--- config.mk ---
export PLATFORM = asap7
export DESIGN_NAME = updown_counter_param
export DESIGN_NICKNAME = d
export VERILOG_FILES = /design/src/rtl/updown_counter_param.sv
export SDC_FILE = /design/constraint.sdc
export NUM_CORES = 1
export LEC_CHECK = 0
export ABC_AREA = 1
export BUFFER_PORTS_ARGS = -buffer_cell BUFx4_ASAP7_75t_R
export CELL_PAD_IN_SITES_DETAIL_PLACEMENT = 1
export CELL_PAD_IN_SITES_GLOBAL_PLACEMENT = 2
export CORE_UTILIZATION = 38
export CORNER = BC
export DETAILED_ROUTE_END_ITERATION = 7
export GPL_TIMING_DRIVEN = 0
export PLACE_DENSITY_LB_ADDON = 0.1
export SLEW_MARGIN = 20
export SYNTH_ARGS = -nofsm -noshare
export SYNTH_HDL_FRONTEND = slang
export SYNTH_SLANG_ARGS = --single-unit
--- constraint.sdc ---
# times in ps, capacitances in fF
create_clock -name CLK -period 726 [get_ports CLK]
set_input_delay 145.2 -clock CLK [delete_from_list [all_inputs] [get_ports CLK]]
set_output_delay 145.2 -clock CLK [all_outputs]
set_load 1 [all_outputs]
--- src/rtl/updown_counter_param.sv ---
// Parametrised up/down counter with run-time modulus, variable step, wrap or saturate
// behaviour, synchronous load, terminal-count pulse and sticky boundary flags.
module updown_counter_param #(
  parameter int               WIDTH     = 8,
  parameter int               STEP_W    = 4,
  parameter logic [WIDTH-1:0] RESET_VAL = '0
) (
  input  logic              CLK,
  input  logic              RST,
  input  logic              P_C,
  input  logic              U_D,
  input  logic              MODE,
  input  logic              LOAD,
  input  logic [WIDTH-1:0]  D,
  input  logic [WIDTH-1:0]  LIMIT,
  input  logic [STEP_W-1:0] STEP,
  input  logic              CLR_FLAGS,
  output logic [WIDTH-1:0]  Q,
  output logic              TC,
  output logic              OVF,
  output logic              UNF,
  output logic              AT_MAX,
  output logic              AT_ZERO
);

  // STEP may be wider than the count path, so the step clamp is done at whichever is wider
  localparam int CW = (STEP_W > WIDTH + 1) ? STEP_W : WIDTH + 1;

  logic [WIDTH:0]   lim_p1;
  logic [WIDTH:0]   s;
  logic [WIDTH:0]   sum;
  logic [CW-1:0]    step_cw;
  logic [CW-1:0]    lim_cw;
  logic [WIDTH-1:0] q_nxt;
  logic             up_evt;
  logic             dn_evt;

  always_comb begin
    lim_p1  = {1'b0, LIMIT} + {{WIDTH{1'b0}}, 1'b1};
    step_cw = CW'(STEP);
    lim_cw  = CW'(lim_p1);
    s       = (step_cw > lim_cw) ? lim_p1 : step_cw[WIDTH:0];
    sum     = {1'b0, Q} + s;
  end

  always_comb begin
    q_nxt  = Q;
    up_evt = 1'b0;
    dn_evt = 1'b0;
    if (LOAD) begin
      q_nxt = (D > LIMIT) ? LIMIT : D;
    end else if (Q > LIMIT) begin
      q_nxt = LIMIT;
    end else if (P_C) begin
      if (U_D) begin
        if (sum > {1'b0, LIMIT}) begin
          up_evt = 1'b1;
          q_nxt  = MODE ? LIMIT : WIDTH'(sum - lim_p1);
        end else begin
          q_nxt = sum[WIDTH-1:0];
        end
      end else begin
        // Q + LIMIT + 1 fits in WIDTH+1 bits because Q <= LIMIT here
        if ({1'b0, Q} < s) begin
          dn_evt = 1'b1;
          q_nxt  = MODE ? '0 : WIDTH'({1'b0, Q} + lim_p1 - s);
        end else begin
          q_nxt = WIDTH'({1'b0, Q} - s);
        end
      end
    end
  end

  always_ff @(posedge CLK or posedge RST) begin
    if (RST) begin
      Q   <= RESET_VAL;
      TC  <= 1'b0;
      OVF <= 1'b0;
      UNF <= 1'b0;
    end else begin
      Q   <= q_nxt;
      TC  <= up_evt | dn_evt;
      OVF <= up_evt | (OVF & ~CLR_FLAGS);
      UNF <= dn_evt | (UNF & ~CLR_FLAGS);
    end
  end

  assign AT_MAX  = (Q == LIMIT);
  assign AT_ZERO = (Q == '0);

endmodule

--- asap7_excerpts/config.mk ---
# Excerpt of asap7/config.mk
# The design's config.mk overrides what is set with ?=.
export DONT_USE_CELLS          = *x1p*_ASAP7* *xp*_ASAP7*
export DONT_USE_CELLS          += SDF* ICG*
export IO_PLACER_H             ?= M4
export IO_PLACER_V             ?= M5
export PLACE_DENSITY ?= 0.60
export MIN_ROUTING_LAYER       ?= M2
export MIN_CLK_ROUTING_LAYER   ?= M4
export MAX_ROUTING_LAYER       ?= M7
--- asap7_excerpts/tech.lef ---
# Excerpt of asap7/lef/asap7_tech_1x_201209.lef
LAYER M1
  TYPE ROUTING ;
  DIRECTION VERTICAL ;
  PITCH 0.036 ;
  WIDTH 0.018 ;
END M1
LAYER M2
  TYPE ROUTING ;
  DIRECTION HORIZONTAL ;
  WIDTH 0.018 ;
  PITCH 0.045 0.036 ;
END M2
LAYER M3
  TYPE ROUTING ;
  DIRECTION VERTICAL ;
  PITCH 0.036 ;
  WIDTH 0.018 ;
END M3
LAYER M4
  TYPE ROUTING ;
  DIRECTION HORIZONTAL ;
  PITCH 0.048 ;
  WIDTH 0.024 ;
END M4
LAYER M5
  TYPE ROUTING ;
  DIRECTION VERTICAL ;
  PITCH 0.048 ;
  WIDTH 0.024 ;
END M5
LAYER M6
  TYPE ROUTING ;
  DIRECTION HORIZONTAL ;
  PITCH 0.064 ;
  WIDTH 0.032 ;
END M6
LAYER M7
  TYPE ROUTING ;
  DIRECTION VERTICAL ;
  PITCH 0.064 ;
  WIDTH 0.032 ;
  TYPE ROUTING ;
  DIRECTION VERTICAL ;
END M7
# Excerpt of asap7/lef/asap7sc7p5t_28_R_1x_220121a.lef
SITE asap7sc7p5t
  CLASS CORE ;
  SIZE 0.054 BY 0.270 ;
END asap7sc7p5t
--- asap7_excerpts/setRC.tcl ---
# Excerpt of asap7/setRC.tcl
# Resistance in kohm and capacitance in fF, per um of wire. Final timing uses extracted values instead.
set_layer_rc -layer M2 -resistance 4.62311E-02 -capacitance 1.84542E-01
set_layer_rc -layer M3 -resistance 3.63251E-02 -capacitance 1.53955E-01
set_layer_rc -layer M4 -resistance 2.03083E-02 -capacitance 1.89434E-01
set_layer_rc -layer M5 -resistance 1.93005E-02 -capacitance 1.71593E-01
set_layer_rc -layer M6 -resistance 1.18619E-02 -capacitance 1.76146E-01
set_layer_rc -layer M7 -resistance 1.25311E-02 -capacitance 1.47030E-01
set_wire_rc -signal -resistance 3.23151E-02 -capacitance 1.73323E-01
set_wire_rc -clock -resistance 5.13971E-02 -capacitance 1.44549E-01
--- asap7_excerpts/cells.lib ---
/* Excerpt of the cell library that the flow read, with its values unchanged. Cells: for some kinds
   of gate, the type with the most total area after synthesis (run 1). It also covers part of the
   worst setup path after synthesis (run 1). Some of that path's arcs have their delay table, in
   full. Of an arc's conditions, only those that set its delay on the path are kept. Units and
   nominal conditions, the same in each file, are given once. Everything else is left out. */
/* asap7/lib/NLDM/asap7sc7p5t_AO_RVT_FF_nldm_211120.lib.gz */
library (asap7sc7p5t_AO_RVT_FF_nldm_211120) {
  delay_model : table_lookup;
  capacitive_load_unit (1,ff);
  leakage_power_unit : "1pW";
  time_unit : "1ps";
  voltage_unit : "1V";
  nom_temperature : 0;
  nom_voltage : 0.77;
  operating_conditions (PVT_0P77V_0C) {
    process : 1;
    temperature : 0;
    voltage : 0.77;
  }
  cell (AOI21x1_ASAP7_75t_R) {
    area : 0.11664;
    leakage_power () {
      value : 80.7926;
    }
    pin (Y) {
      direction : output;
      function : "(!A1 * !B) + (!A2 * !B)";
    }
    pin (A1) {
      direction : input;
      capacitance : 1.23979;
    }
    pin (A2) {
      direction : input;
      capacitance : 1.08977;
    }
    pin (B) {
      direction : input;
      capacitance : 1.24162;
    }
  }
}
/* asap7/lib/NLDM/asap7sc7p5t_OA_RVT_FF_nldm_211120.lib.gz */
library (asap7sc7p5t_OA_RVT_FF_nldm_211120) {
  cell (OAI21x1_ASAP7_75t_R) {
    area : 0.11664;
    leakage_power () {
      value : 91.5746;
    }
    pin (Y) {
      direction : output;
      function : "(!A1 * !A2) + (!B)";
    }
    pin (A1) {
      direction : input;
      capacitance : 1.23921;
    }
    pin (A2) {
      direction : input;
      capacitance : 1.07892;
    }
    pin (B) {
      direction : input;
      capacitance : 1.37889;
    }
  }
}
/* asap7/lib/NLDM/asap7sc7p5t_SIMPLE_RVT_FF_nldm_211120.lib.gz */
library (asap7sc7p5t_SIMPLE_RVT_FF_nldm_250407) {
  lu_table_template (delay_template_7x7) {
    variable_1 : input_net_transition;
    variable_2 : total_output_net_capacitance;
  }
  cell (FAx1_ASAP7_75t_R) {
    area : 0.20412;
    pin (CON) {
      direction : output;
      function : "(!A * !B) + (!A * !CI) + (!B * !CI)";
      timing () {
        related_pin : "CI";
        timing_sense : negative_unate;
        timing_type : combinational;
        when : "(A * !B)";
        cell_fall (delay_template_7x7) {
          index_1 ("5, 10, 20, 40, 80, 160, 320");
          index_2 ("0.72, 1.44, 2.88, 5.76, 11.52, 23.04, 46.08");
          values ( \
            "10.9892, 14.0294, 19.9788, 31.7355, 55.1373, 101.879, 195.346", \
            "12.4386, 15.5025, 21.48, 33.2613, 56.6808, 103.44, 196.913", \
            "15.3452, 18.5059, 24.4997, 36.3204, 59.7828, 106.553, 200.036", \
            "19.2568, 23.4233, 30.4684, 42.4802, 65.9482, 112.765, 206.252", \
            "24.2047, 29.6151, 38.8998, 53.9053, 78.3794, 125.249, 218.742", \
            "30.1801, 37.2975, 49.3791, 69.267, 100.411, 150.234, 243.798", \
            "37.2115, 46.3424, 62.2412, 88.3059, 129.615, 193.806, 293.949" \
          );
        }
      }
    }
    pin (SN) {
      direction : output;
      function : "(A * B * !CI) + (A * !B * CI) + (!A * B * CI) + (!A * !B * !CI)";
    }
    pin (A) {
      direction : input;
      capacitance : 2.04328;
    }
    pin (B) {
      direction : input;
      capacitance : 2.24198;
    }
    pin (CI) {
      direction : input;
      capacitance : 1.65129;
    }
  }
  cell (NAND2x1_ASAP7_75t_R) {
    area : 0.08748;
    cell_leakage_power : 73.0228;
    leakage_power () {
      value : 73.0228;
    }
    pin (Y) {
      direction : output;
      function : "(!A) + (!B)";
      timing () {
        related_pin : "B";
        timing_sense : negative_unate;
        timing_type : combinational;
        cell_rise (delay_template_7x7) {
          index_1 ("5, 10, 20, 40, 80, 160, 320");
          index_2 ("0.72, 1.44, 2.88, 5.76, 11.52, 23.04, 46.08");
          values ( \
            "6.22961, 8.31209, 12.2772, 19.9626, 35.14, 65.3641, 125.764", \
            "7.80387, 9.91639, 13.8902, 21.6295, 36.8554, 67.1283, 127.512", \
            "10.0462, 12.84, 17.2648, 25.0184, 40.2995, 70.6058, 131.058", \
            "13.3297, 16.99, 22.7989, 31.8865, 47.2529, 77.6117, 138.115", \
            "18.2496, 23.0692, 30.6842, 42.7136, 61.0688, 91.7357, 152.261", \
            "25.8527, 32.0535, 42.1948, 58.0262, 82.2779, 119.461, 180.477", \
            "38.1517, 46.3585, 59.5284, 80.5217, 112.785, 161.697, 236.168" \
          );
        }
      }
    }
    pin (A) {
      direction : input;
      capacitance : 1.07898;
    }
    pin (B) {
      direction : input;
      capacitance : 1.08055;
    }
  }
  cell (NOR2x1_ASAP7_75t_R) {
    area : 0.08748;
    cell_leakage_power : 45.8729;
    leakage_power () {
      value : 45.8729;
    }
    pin (Y) {
      direction : output;
      function : "(!A * !B)";
    }
    pin (A) {
      direction : input;
      capacitance : 1.08944;
    }
    pin (B) {
      direction : input;
      capacitance : 1.10419;
    }
  }
}
; ---- Word-level counts from Yosys, hierarchy flattened
; Cells that the tools add are included.
[totals]
reg_bits = 11
input_bits = 27
output_inout_bits = 13
wordCells = 44
[classes]
addsub = 6
order_cmp = 5
n_eq_ne = 1
mux = 20
bitwise = 6
reduce_logical = 2
[op_table]
columns = op, n
row1 = 8-bit two-way mux, 9
row2 = 8-bit subtractor, 3
row3 = 8-bit > comparator, 2
row4 = 1-bit two-way mux, 10
row5 = "8-bit by 1-bit adder with 9-bit output, second input constant", 1
row6 = 8-bit by 9-bit adder with 9-bit output, 1
row7 = 4-bit by 9-bit > comparator with 1-bit output, 1
row8 = 9-bit by 8-bit > comparator with 1-bit output, 1
row9 = 8-bit by 9-bit < comparator with 1-bit output, 1
row10 = 9-bit two-way mux, 1
row11 = 8-bit adder, 1
row12 = 8-bit equality test, 1
row13 = 8-bit logical NOT, 1
row14 = 1-bit OR, 3
row15 = 3-bit nonzero test, 1
row16 = 1-bit AND, 2
row17 = 1-bit NOT, 1

; ---- Depth between registers and ports, before layout
; Gate-level depths: netlist (run 1).
[depth]
depth_word = 11
ltp_mapped = 28
depth_no_buf = 26

; ---- Worst setup path before layout (run 1)
; OpenSTA, ideal clock, no wires.
[synth_timing]
path_type = input-to-reg
startpoint = input port LIMIT[0]
endpoint = register Q[3]
setup_time_ps = 15.4
arrival_time_ps = 594.6
required_ps = 710.6
slack_ps = 116.0
path_stages = 26
n_path_buf = 1
path_cell_list = BUFx6f > NAND2x2 > NOR2x2 > NAND2x2 > NAND2x2 > OAI21x1 > NOR2x1 > NAND2x1 > AOI21x1 > INVx1 > FAx1 > FAx1 > INVx1 > AO22x1 > NOR2x1 > INVx1 > NOR2x1 > NOR2x1 > OAI21x1 > OAI21x1 > AOI21x1 > INVx5 > AND2x2 > OAI21x1 > AOI21x1 > OAI21x1
[synth_via]
elab_chain_len = 11
word_cells_on_any_way = 22
cone_classes = 6 x add/sub / 5 x order compare / 10 x mux / 1 x reduce/logical
[synth_lines]
columns = item, line
row1 = start: declaration, 15  ; input logic [WIDTH-1:0] LIMIT,
row2 = 8-bit by 1-bit adder with 9-bit output, 39  ; lim_p1 = {1'b0, LIMIT} + {{WIDTH{1'b0}}, 1'b1};
row3 = 4-bit by 9-bit > comparator with 1-bit output, 42  ; s = (step_cw > lim_cw) ? lim_p1 : step_cw[WIDTH:0];
row4 = 9-bit two-way mux, 42
row5 = 8-bit by 9-bit adder with 9-bit output, 43  ; sum = {1'b0, Q} + s;
row6 = 8-bit subtractor, 58  ; q_nxt = MODE ? LIMIT : WIDTH'(sum - lim_p1);
row7 = 8-bit two-way mux, 58
row8 = 8-bit two-way mux, 56  ; if (sum > {1'b0, LIMIT}) begin
row9 = 8-bit two-way mux, 55  ; if (U_D) begin
row10 = 8-bit two-way mux, 54  ; end else if (P_C) begin
row11 = 8-bit two-way mux, 52  ; end else if (Q > LIMIT) begin
row12 = 8-bit two-way mux, 50  ; if (LOAD) begin
row13 = end signal: assignment, 81  ; Q <= q_nxt;
row14 = end: declaration, 18  ; output logic [WIDTH-1:0] Q,
; Parallel ways exist; a longest one is shown, timed or not. The select of a mux whose other input is x is not followed.
; A chain may end at the register's enable or synchronous reset.

; ---- Final worst setup path (run 1)
[layout_timing]
startpoint = input port LIMIT[1]
endpoint = register Q[4]
; Same word-level chain as after synthesis.

; ---- The excerpt's cells in the synthesized netlist (run 1)
[synth_cells_by_type]
columns = lib_cell, n, area_um2
row1 = AOI21x1, 45, 5.249
row2 = OAI21x1, 40, 4.666
row3 = NOR2x1, 53, 4.636
row4 = NAND2x1, 48, 4.199
row5 = FAx1, 15, 3.062
row6 = other types (37), 284, 31.026
row7 = all cells, 485, 52.838

; ---- Slew, load and delay along the worst setup path after synthesis (run 1)
; OpenSTA, ideal clock, no wires.
[synth_path_start]
path_type = input-to-reg
input_arrival_ps = 145.2
[synth_arcs]
columns = lib_cell, pins, edges, input_slew_ps, load_cap_fF, arc_delay_ps, t_out_ps
row1 = BUFx6f, A to Y, fall to fall, 0.0, 8.24, 12.8, 158.0
row2 = NAND2x2, B to Y, fall to rise, 10.4, 4.35, 12.2, 170.2
row3 = NOR2x2, B to Y, rise to fall, 17.5, 6.61, 16.0, 186.2
row4 = NAND2x2, B to Y, fall to rise, 21.1, 4.41, 15.6, 201.8
row5 = NAND2x2, B to Y, rise to fall, 19.0, 7.07, 15.1, 216.9
row6 = OAI21x1, A2 to Y, fall to rise, 21.1, 4.83, 22.1, 238.9
row7 = NOR2x1, A to Y, rise to fall, 34.5, 5.01, 26.2, 265.2
row8 = NAND2x1, B to Y, fall to rise, 33.5, 2.17, 18.3, 283.5
row9 = AOI21x1, A2 to Y, rise to fall, 21.9, 2.48, 12.7, 296.2
row10 = INVx1, A to Y, fall to rise, 19.1, 1.65, 12.0, 308.2
row11 = FAx1, CI to CON, rise to fall, 14.8, 3.91, 27.1, 335.3
row12 = FAx1, B to SN, fall to rise, 49.6, 2.21, 54.4, 389.7
row13 = [2 not listed], -, -, -, -, -, -
row14 = NOR2x1, B to Y, fall to rise, 13.2, 1.91, 11.5, 449.9
row15 = INVx1, A to Y, rise to fall, 15.9, 1.09, 8.1, 458.0
row16 = NOR2x1, A to Y, fall to rise, 9.5, 1.10, 9.0, 467.0
row17 = NOR2x1, B to Y, rise to fall, 11.0, 1.91, 10.5, 477.5
row18 = OAI21x1, A1 to Y, fall to rise, 14.7, 1.08, 11.4, 488.8
row19 = OAI21x1, A2 to Y, rise to fall, 14.1, 1.09, 8.4, 497.3
row20 = AOI21x1, A2 to Y, fall to rise, 13.1, 11.58, 37.2, 534.5
row21 = INVx5, A to Y, rise to fall, 71.0, 6.65, 14.7, 549.2
row22 = AND2x2, A to Y, fall to fall, 19.8, 1.22, 19.4, 568.6
row23 = OAI21x1, A1 to Y, fall to rise, 7.0, 1.09, 9.2, 577.8
row24 = AOI21x1, A2 to Y, rise to fall, 13.0, 1.08, 8.1, 585.9
row25 = OAI21x1, A2 to Y, fall to rise, 10.7, 0.62, 8.7, 594.6
[synth_capture]
arrival_time_ps = 594.6
required_ps = 710.6
slack_ps = 116.0

==> results.ini, run 1 <==
[cts]
h-tree-depth=1
clk_pin_slew_worst_paths_ps=11
cts_sinks=11
cts_tree=done
cts_made_buffers=3
cts.path.max_buffers=2
cts_root_buf=BUFx4
ctsHoldBuffers=0
ctsResizeCount=0
clock_latency_ps=36
cts_setup_buffers=0

[detailed_routing]
viasPerCell=6.78
vias=4164
final_antenna_net_count=0
route.detailed.drc=0
wl_per_cell_microns=2.08
drt-m2-wl_microns=562
m3_length_microns=652
dr_wl_m4_microns=42
routed_wl_microns=1280
drt_pass1_iterations=3
dr.first_iter.drc_count=60

[floorplan]
core_sq_um=136
fp.dieH_microns=13.8
initial_core_util=0.388
fp.dieW_microns=13.8
die-area_sq_um=190
boundaryPins=40
fp-row-count=43

[placed_design]
dp_hpwl_microns=1130
portBuffers=29
gp_congestion=0.557

[critical_path]
cp-start-kind=primary input
end_kind=flop
crit_start=LIMIT[1]
cp_max_fo=10
reg2reg_from=Q[0]
required_ps=749
crit_type=primary input to flop
worstPathArrival_ps=663

[global_routing]
grt.total_usage=0.0838
grt_max_degree=12
grt_pass1_vias=4075
overflow=0
grt_pass1_wl_microns=2060

[timing]
finalSetupViolCount=0
finalHoldViolations=0
fmax_ghz=1.56
worst-slew-pin-transition_ps=85.5
slew-limit-headroom=0.733
finalCriticalPeriod_ps=640
drv_slew=0
rsz0062_at_grt=no
fin_setup_tns_ps=0
finClkSkew_ps=1.78
fin_crit_sh=0.882

[power_and_ir_drop]
powerDensity_nw_per_um2=10700
vdd_drop_max_mv=1.76
p_leak_uw=0.0355

[layout]
final_nets=571
utilization=0.435
fill_cells=960
layout-drive-gt1-share=0.314
antenna_cells=0
area_growth_pct=11.9
mostFrequentLayoutCells=INVx1, NOR2x1, NAND2x1, AOI21x1, OAI21x1
final_common_cell=INVx1

[synth]
async_reset_ff_frac=1.00
ys_ff_latch=11
yosysSeqAreaShare=0.0789
synth_warnings=1
synth_cells=485
ys_types=42
synth_area_leaders=AOI21x1, OAI21x1, NOR2x1
syn_area_per_cell_sq_um=0.109
yosys.area.top_type=AOI21x1
ys.flop_type=DFFASRHQNx1
syn-cell-area_sq_um=52.8
synth_top_area_share=0.0993

[worst_hold_path]
hold_class=flop to flop
hold_path.startpoint=OVF

[outcome]
status=completed

[run]
max_cap_violations=0

==> cell usage after synthesis, types with 3 or more instances <==
| master | number |
|---|---|
| AND4x1 | 3 |
| OAI21x1 | 40 |
| AO22x1 | 4 |
| DFFASRHQNx1 | 11 |
| AOI21x1 | 45 |
| NAND2x1 | 48 |
| AOI22x1 | 4 |
| INVx2 | 8 |
| INVx1 | 67 |
| BUFx3 | 3 |
| FAx1 | 15 |
| AO21x1 | 37 |
| OA21x2 | 21 |
| BUFx2 | 8 |
| XOR2x2 | 20 |
| AND3x1 | 10 |
| MAJx2 | 8 |
| NOR2x1 | 53 |
| NAND3x2 | 3 |
| NOR2x2 | 3 |
| NOR3x1 | 5 |
| NAND3x1 | 4 |
| XNOR2x2 | 8 |
| BUFx6f | 7 |
| AND2x2 | 17 |
| NAND2x2 | 5 |
| OA211x2 | 7 |
==> worst max-delay path: stages <==
cell     delay, ps
BUFx4           18
BUFx6f          17
NAND3x2         18
NAND2x2         11
NAND2x2         19
OAI21x1         21
NOR2x1          25
NAND2x1         15
AOI21x1         16
INVx1           12
FAx1            36
FAx1            68
INVx1           25
AO22x1          28
NOR2x1          13
INVx1            9
NOR2x1           9
NOR2x1          14
OAI21x1         15
OAI21x1          9
AOI21x1         40
INVx5           17
NAND2x1         11
AND3x1          20
OAI21x1          9
AOI21x1         10
==> logic make-up (layout without fill, tap and decap cells) <==
family / Yosys count / count (layout) / share of synthesized area
AOI/OAI and AO/OA: 162 / 162 / 0.336
and+or+nand+nor: 161 / 161 / 0.305
buffers and inverters: 99 / 132 / 0.116
xor gates and xnor gates: 28 / 28 / 0.0850
adders and majority gates: 23 / 23 / 0.0778
DFF: 11 / 11 / 0.0789
other: 1 / 11 / 0.000828
==> per-stage QoR <==
stage	power (uW)	instances	area, sq um	hold slack (ps)	worst slack (ps)
detailed placement	614	610	58.7	48.0	47.0
finish	631	614	59.1	48.5	85.7
global route	660	614	59.1	50.8	62.9
floorplan	542	495	53.3	48.8	116
CTS	635	614	59.1	48.7	84.3
global placement	610	610	58.7	47.8	52.6
==> state kept, by name (all words and copies together), names as in the netlist <==
register	cells
TC	1
Q	8
OVF	1
UNF	1
==> power by group <==
part	switching (uW)	internal (uW)	leakage [uW]	total (uW)
Sequential	10.8	32.6	0.00125	43.4
Clock	7.81	11.6	0.000272	19.4
Combinational	319	249	0.0340	568
Total	337	293	0.0355	631
==> layout make-up <==
class	instances	area, sq um	area share
inverter	77	3.60	0.0609
tap	86	2.51	0.0424
multi-input combinational	374	42.5	0.719
clock buffer	4	0.379	0.00641
buffer	22	2.54	0.0429
tie	11	0.481	0.00814
timing repair buffer	29	2.96	0.0501
sequential	11	4.17	0.0705
==> routing by layer <==
layer,share of wire,GRT usage,vias up
M1,-,-,1629
M2,0.44,0.201,2372
M3,0.51,0.180,139
M4,0.033,0.00766,24
M5,0.016,0.0130,0
M6,0,0,0
M7,0,0,-
==> final timing paths <==
path	to	slack, ps	depth (start not counted)
worst min register to register	OVF	48	2
worst max-delay path	Q[4]	86	26
max in group asynchronous	Q[0]	586	2
worst min-delay path	OVF	48	2
worst max register to register	Q[4]	279	19
min in group asynchronous	Q[6]	128	2
(Power assumes the default switching activity.)
==> inputs of run 2 (changes only) <==
--- a/config.mk
+++ b/config.mk
@@ -13,6 +13,7 @@
 export CORNER = BC
 export DETAILED_ROUTE_END_ITERATION = 7
 export GPL_TIMING_DRIVEN = 0
+export MAX_ROUTING_LAYER = M5
 export PLACE_DENSITY_LB_ADDON = 0.1
 export SLEW_MARGIN = 20
 export SYNTH_ARGS = -nofsm -noshare
==> run 2 against run 1 <==
Net effect:
- register-to-register slack barely moved
- die area unchanged
- combinational power is essentially flat
- clock skew down 0.17 ps
- wire length rose by 0.31%
- power is essentially flat
- global-route usage is 2.5 points higher
- maximum frequency grew 0.10%
- clock-buffer cell count unchanged
- hold slack hardly changed
- sequential cell count did not move
- critical path type unchanged
- largest cell class unchanged
- largest power group unchanged
- highest routed layer unchanged
==> results.ini, run 2 (synthesized netlist as in run 1, its figures left out) <==
[worst_hold_path]
hold_class=flop to flop
hold_end=OVF
min_path_cells=2
hold_path.startpoint=OVF

[placed_design]
dp_hpwl_microns=1130
placedCellCount=610
portBuffers=29
gp_congestion=0.609

[layout]
fill_cells=960
instances_no_fill=614
utilization=0.435
antenna_cells=0
area_growth_pct=11.9
largest_register_ffs=8
final_common_cell=INVx1
multi_input_area_sq_um=42.5
layout-drive-gt1-share=0.314
regMostFlops=Q
regArea_sq_um=4.17
final_nets=571
mostFrequentLayoutCells=INVx1, NOR2x1, NAND2x1, AOI21x1, OAI21x1

[detailed_routing]
viasPerCell=6.80
vias=4173
dr_wl_m4_microns=29
drt_pass1_iterations=3
dr.first_iter.drc_count=86
final_antenna_net_count=0
routed_wl_microns=1280
drt-m2-wl_microns=580
wl_per_cell_microns=2.09
m3_length_microns=654
route.detailed.drc=0
maxUsedRoutingLayer=M5

[power_and_ir_drop]
vdd_drop_max_mv=1.77
total_power_uw=630
p_leak_uw=0.0355
powerDensity_nw_per_um2=10700

[global_routing]
grt_max_degree=12
grt_pass1_vias=4058
grt.total_usage=0.109
grt_pass1_wl_microns=2070
overflow=0

[floorplan]
fp-row-count=43
fp.dieW_microns=13.8
die-area_sq_um=190
fp.dieH_microns=13.8
core_sq_um=136
boundaryPins=40
initial_core_util=0.388

[timing]
fin_crit_sh=0.881
finalSetupViolCount=0
fin_setup_tns_ps=0
rsz0062_at_grt=no
worst-slew-pin-transition_ps=84.9
hold-worst-slack_ps=48.5
finClkSkew_ps=1.61
finalCriticalPeriod_ps=640
drv_slew=0
slew-limit-headroom=0.735
fmax_ghz=1.56
finalHoldViolations=0

[critical_path]
end_kind=flop
crit_type=primary input to flop
cp-start-kind=primary input
worstPathArrival_ps=662
cp_max_fo=10
crit_buf_inv=6
rrSetupSlack_ps=280
reg2reg_from=Q[0]
reg2reg_depth=19
cpPeakStageDelay_ps=68
crit_slowest_cell=FAx1
cpLargestDelayFamily=simple AND/OR/NAND/NOR gates
required_ps=749
rr_endpoint=Q[4]

[cts]
cts.path.max_buffers=2
cts_root_buf=BUFx4
ctsHoldBuffers=0
ctsResizeCount=0
cts_setup_buffers=0
cts_made_buffers=3
h-tree-depth=1
cts_sinks=11
cts_tree=done
clock_latency_ps=36
clk_pin_slew_worst_paths_ps=11

[outcome]
status=completed

[run]
max_cap_violations=0

## run 2: cell counts in the layout (fill, tap and decap cells not counted)
Identical to the previous run, type by type.
## run 2: layout make-up
type | count | share of cell area
Timing Repair Buffer | 29 | 0.0501
Multi-Input combinational cell | 374 | 0.719
Clock buffer | 4 | 0.00641
Sequential cell | 11 | 0.0705
Tap cell | 86 | 0.0424
Tie cell | 11 | 0.00814
Inverter | 77 | 0.0609
Buffer | 22 | 0.0429
## run 2: worst max path at each step
stage	start	to	depth (start not counted)
finish	LIMIT[1]	Q[4]	26
global route	LIMIT[1]	Q[4]	26
CTS	LIMIT[1]	Q[4]	26
detailed placement	LIMIT[1]	Q[4]	26
global placement	LIMIT[1]	Q[4]	26
floorplan	LIMIT[0]	Q[3]	26
## run 2: metrics by stage
stage	setup slack (ps)	instance area [sq um]
final	86.4	59.1
after floorplan	116	53.3
after global placement	52.4	58.7
after CTS	84.1	59.1
after detailed placement	46.8	58.7
after global routing	63.1	59.1
## run 2: worst register-to-register path, delay by kind of cell (launching register included)
family / cells / stage delay (ps)
DFF: 1 / 38
buffers and inverters: 5 / 91
AOI/OAI and AO/OA: 7 / 133
adders and majority gates: 2 / 104
and+or+nand+nor: 5 / 68
## run 2: per-layer routing
layer  vias up  track usage
M7           -            -
M6           0            -
M5           0       0.0117
M4          23      0.00476
M3         116        0.181
M2        2405        0.204
M1        1629            -
## run 2: where the power goes
group | internal (uW) | switching (uW) | total (uW)
logic | 249 | 319 | 568
registers | 32.6 | 10.7 | 43.4
clock network | 11.6 | 7.76 | 19.4
==> inputs of run 3 (changes only) <==
--- a/config.mk
+++ b/config.mk
@@ -5,7 +5,7 @@
 export SDC_FILE = /design/constraint.sdc
 export NUM_CORES = 1
 export LEC_CHECK = 0
-export ABC_AREA = 1
+export ABC_AREA = 0
 export BUFFER_PORTS_ARGS = -buffer_cell BUFx4_ASAP7_75t_R
 export CELL_PAD_IN_SITES_DETAIL_PLACEMENT = 1
 export CELL_PAD_IN_SITES_GLOBAL_PLACEMENT = 2
==> run 3 against run 2 <==
Net effect:
- register-to-register slack worse by 51 ps
- wire length is 4.0% higher
- global-route usage is 1.1 points higher
- clock skew increased by 0.35 ps
- die area shrank 5.6%
- maximum frequency fell by 2.3%
- area after synthesis is 6.6% lower
- setup slack got worse by 15 ps
- design area is 5.2% lower
- combinational power grew 9.0%
- critical path type unchanged
- largest power group unchanged
==> results.ini, run 3 <==
[outcome]
status=completed

[power_and_ir_drop]
seqPwrFrac=0.067
power.share.clock=0.029
p_leak_uw=0.0363
internal_power_uw=368
pwr-share-comb=0.903
switching_share=0.464
vdd_drop_max_mv=2.03
powerDensity_nw_per_um2=12200
p_switching_uw=318

[layout]
final_common_cell=INVx1
antenna_cells=0
regMostFlops=Q
postLayoutCellArea_sq_um=56.0
largest_register_ffs=8
fill_cells=898
mostFrequentLayoutCells=INVx1, BUFx4, AO21x1, XNOR2x2, NAND2x1
regArea_sq_um=4.17
multi_input_area_sq_um=39.9
final_nets=529
area_growth_pct=13.5
layout-drive-gt1-share=0.436

[timing]
hold-worst-slack_ps=46.9
worst-slew-pin-transition_ps=90.3
worst_slack_ps=71.6
fin_setup_tns_ps=0
finalSetupViolCount=0
drv_slew=0
rsz0062_at_grt=no
finalCriticalPeriod_ps=654
finalHoldViolations=0
finClkSkew_ps=1.95
fmax_ghz=1.53
fin_crit_sh=0.901
slew-limit-headroom=0.718

[detailed_routing]
viasPerCell=7.37
drt_pass1_iterations=4
vias=4184
wl_per_cell_microns=2.35
final_antenna_net_count=0
drt-m2-wl_microns=567
dr.first_iter.drc_count=54
dr_wl_m4_microns=67
routed_wl_microns=1330
route.detailed.drc=0
m3_length_microns=676

[placed_design]
dp_hpwl_microns=1130
dpl-instance-area_sq_um=55.7
pre_cts_ws_ps=34.6
portBuffers=34
gp_congestion=0.629

[cts]
clk_pin_slew_worst_paths_ps=12
cts_setup_buffers=0
cts_root_buf=BUFx4
cts_made_buffers=3
h-tree-depth=1
cts_sinks=11
cts.path.max_buffers=2
clock_latency_ps=37
ctsResizeCount=0
cts_tree=done
ctsHoldBuffers=0

[floorplan]
die-area_sq_um=180
initial_core_util=0.393
fp.dieW_microns=13.4
boundaryPins=40
fp-row-count=41
fp.dieH_microns=13.4
core_sq_um=126

[synth]
async_reset_ff_frac=1.00
synth_top_area_share=0.107
syn-cell-area_sq_um=49.4
yosysSeqAreaShare=0.0845
synth_cells=438
syn_area_per_cell_sq_um=0.113
ys_types=45
synth_area_leaders=XNOR2x2, DFFASRHQNx1, FAx1
synth.most_common_cell=INVx1
synth_warnings=1
ys_ff_latch=11
synth.top_cells.by_count=INVx1, AO21x1, XNOR2x2, NAND2x1
yosys.area.top_type=XNOR2x2
ys.flop_type=DFFASRHQNx1

[run]
max_cap_violations=0

[critical_path]
worstPathArrival_ps=677
end_kind=flop
required_ps=749
crit_type=primary input to flop
cp_max_fo=10
cp-start-kind=primary input

[worst_hold_path]
hold_class=flop to flop

[global_routing]
grt_pass1_vias=4018
overflow=0
grt_pass1_wl_microns=2100
grt_max_degree=12
grt.total_usage=0.120

-- run 3: final cells by class --
cell class / instances / share of cell area
Sequential cell: 11 / 0.0744
Clock buffer: 4 / 0.00676
Tap cell: 82 / 0.0427
Tie cell: 11 / 0.00858
Buffer: 29 / 0.0460
Inverter: 59 / 0.0468
Timing Repair Buffer: 34 / 0.0619
Multi-Input combinational cell: 338 / 0.713
-- run 3: worst paths after layout --
| kind | from | end | slack, ps | cells past startpoint |
|---|---|---|---|---|
| min reg2reg | OVF | OVF | 47 | 2 |
| max in group asynchronous | RST | Q[0] | 584 | 2 |
| max reg2reg | Q[2] | Q[7] | 229 | 19 |
| min | OVF | OVF | 47 | 2 |
| max | LIMIT[0] | Q[7] | 72 | 24 |
| min in group asynchronous | RST | OVF | 129 | 2 |
-- run 3: routing by layer --
metal | part of all wire | GRT usage | vias up
M1 | - | - | 1579
M2 | 0.43 | 0.225 | 2385
M3 | 0.51 | 0.197 | 198
M4 | 0.050 | 0.00981 | 22
M5 | 0.015 | 0.00885 | 0
M6 | 0 | - | 0
M7 | 0 | - | -
-- run 3: cells by family (layout without fill, tap and decap cells) --
logic type               Yosys count  after routing  share of synthesized area
flip-flops                        11             11                     0.0845
AO/OA/AOI/OAI                    121            121                      0.291
XOR/XNOR                          43             43                      0.140
AND/OR/NAND/NOR                  143            143                      0.274
buffers and inverters             88            126                      0.105
adder cells (fa/ha/maj)           31             31                      0.105
other                              1             11                   0.000886
-- run 3: per-stage QoR --
stage / std cells / util / power, uW
after floorplan: 448 / - / 586
after global placement: 564 / 0.443 / 661
after detailed placement: 564 / 0.443 / 664
after CTS: 568 / 0.446 / 686
after global routing: 568 / 0.446 / 711
final: 568 / 0.446 / 685
-- run 3: power by group through the flow --
stage	Clock [uW]	Combinational [uW]	Sequential, uW
2_1_floorplan	0	541	44.8
3_3_place_gp	0	614	46.7
3_5_place_dp	0	617	47.0
4_1_cts	20.2	619	46.4
5_1_grt	21.3	643	47.0
6_report	20.1	619	46.2
-- run 3: worst max-delay path, cell delays in order --
cell and delay (ps):
BUFx6f 12, AND3x1 20, XNOR2x2 35, AOI22x1 20, AOI21x1 18, AND2x2 22, AOI21x1 19, FAx1 53
FAx1 28, MAJx2 26, MAJx2 21, FAx1 24, INVx1 27, OA21x2 20, OAI22x1 10, AO21x1 23
NAND2x1 8, OR4x1 26, OA211x2 29, XNOR2x2 19, OR4x1 26, AND3x1 14, AO21x1 17, OAI21x1 9
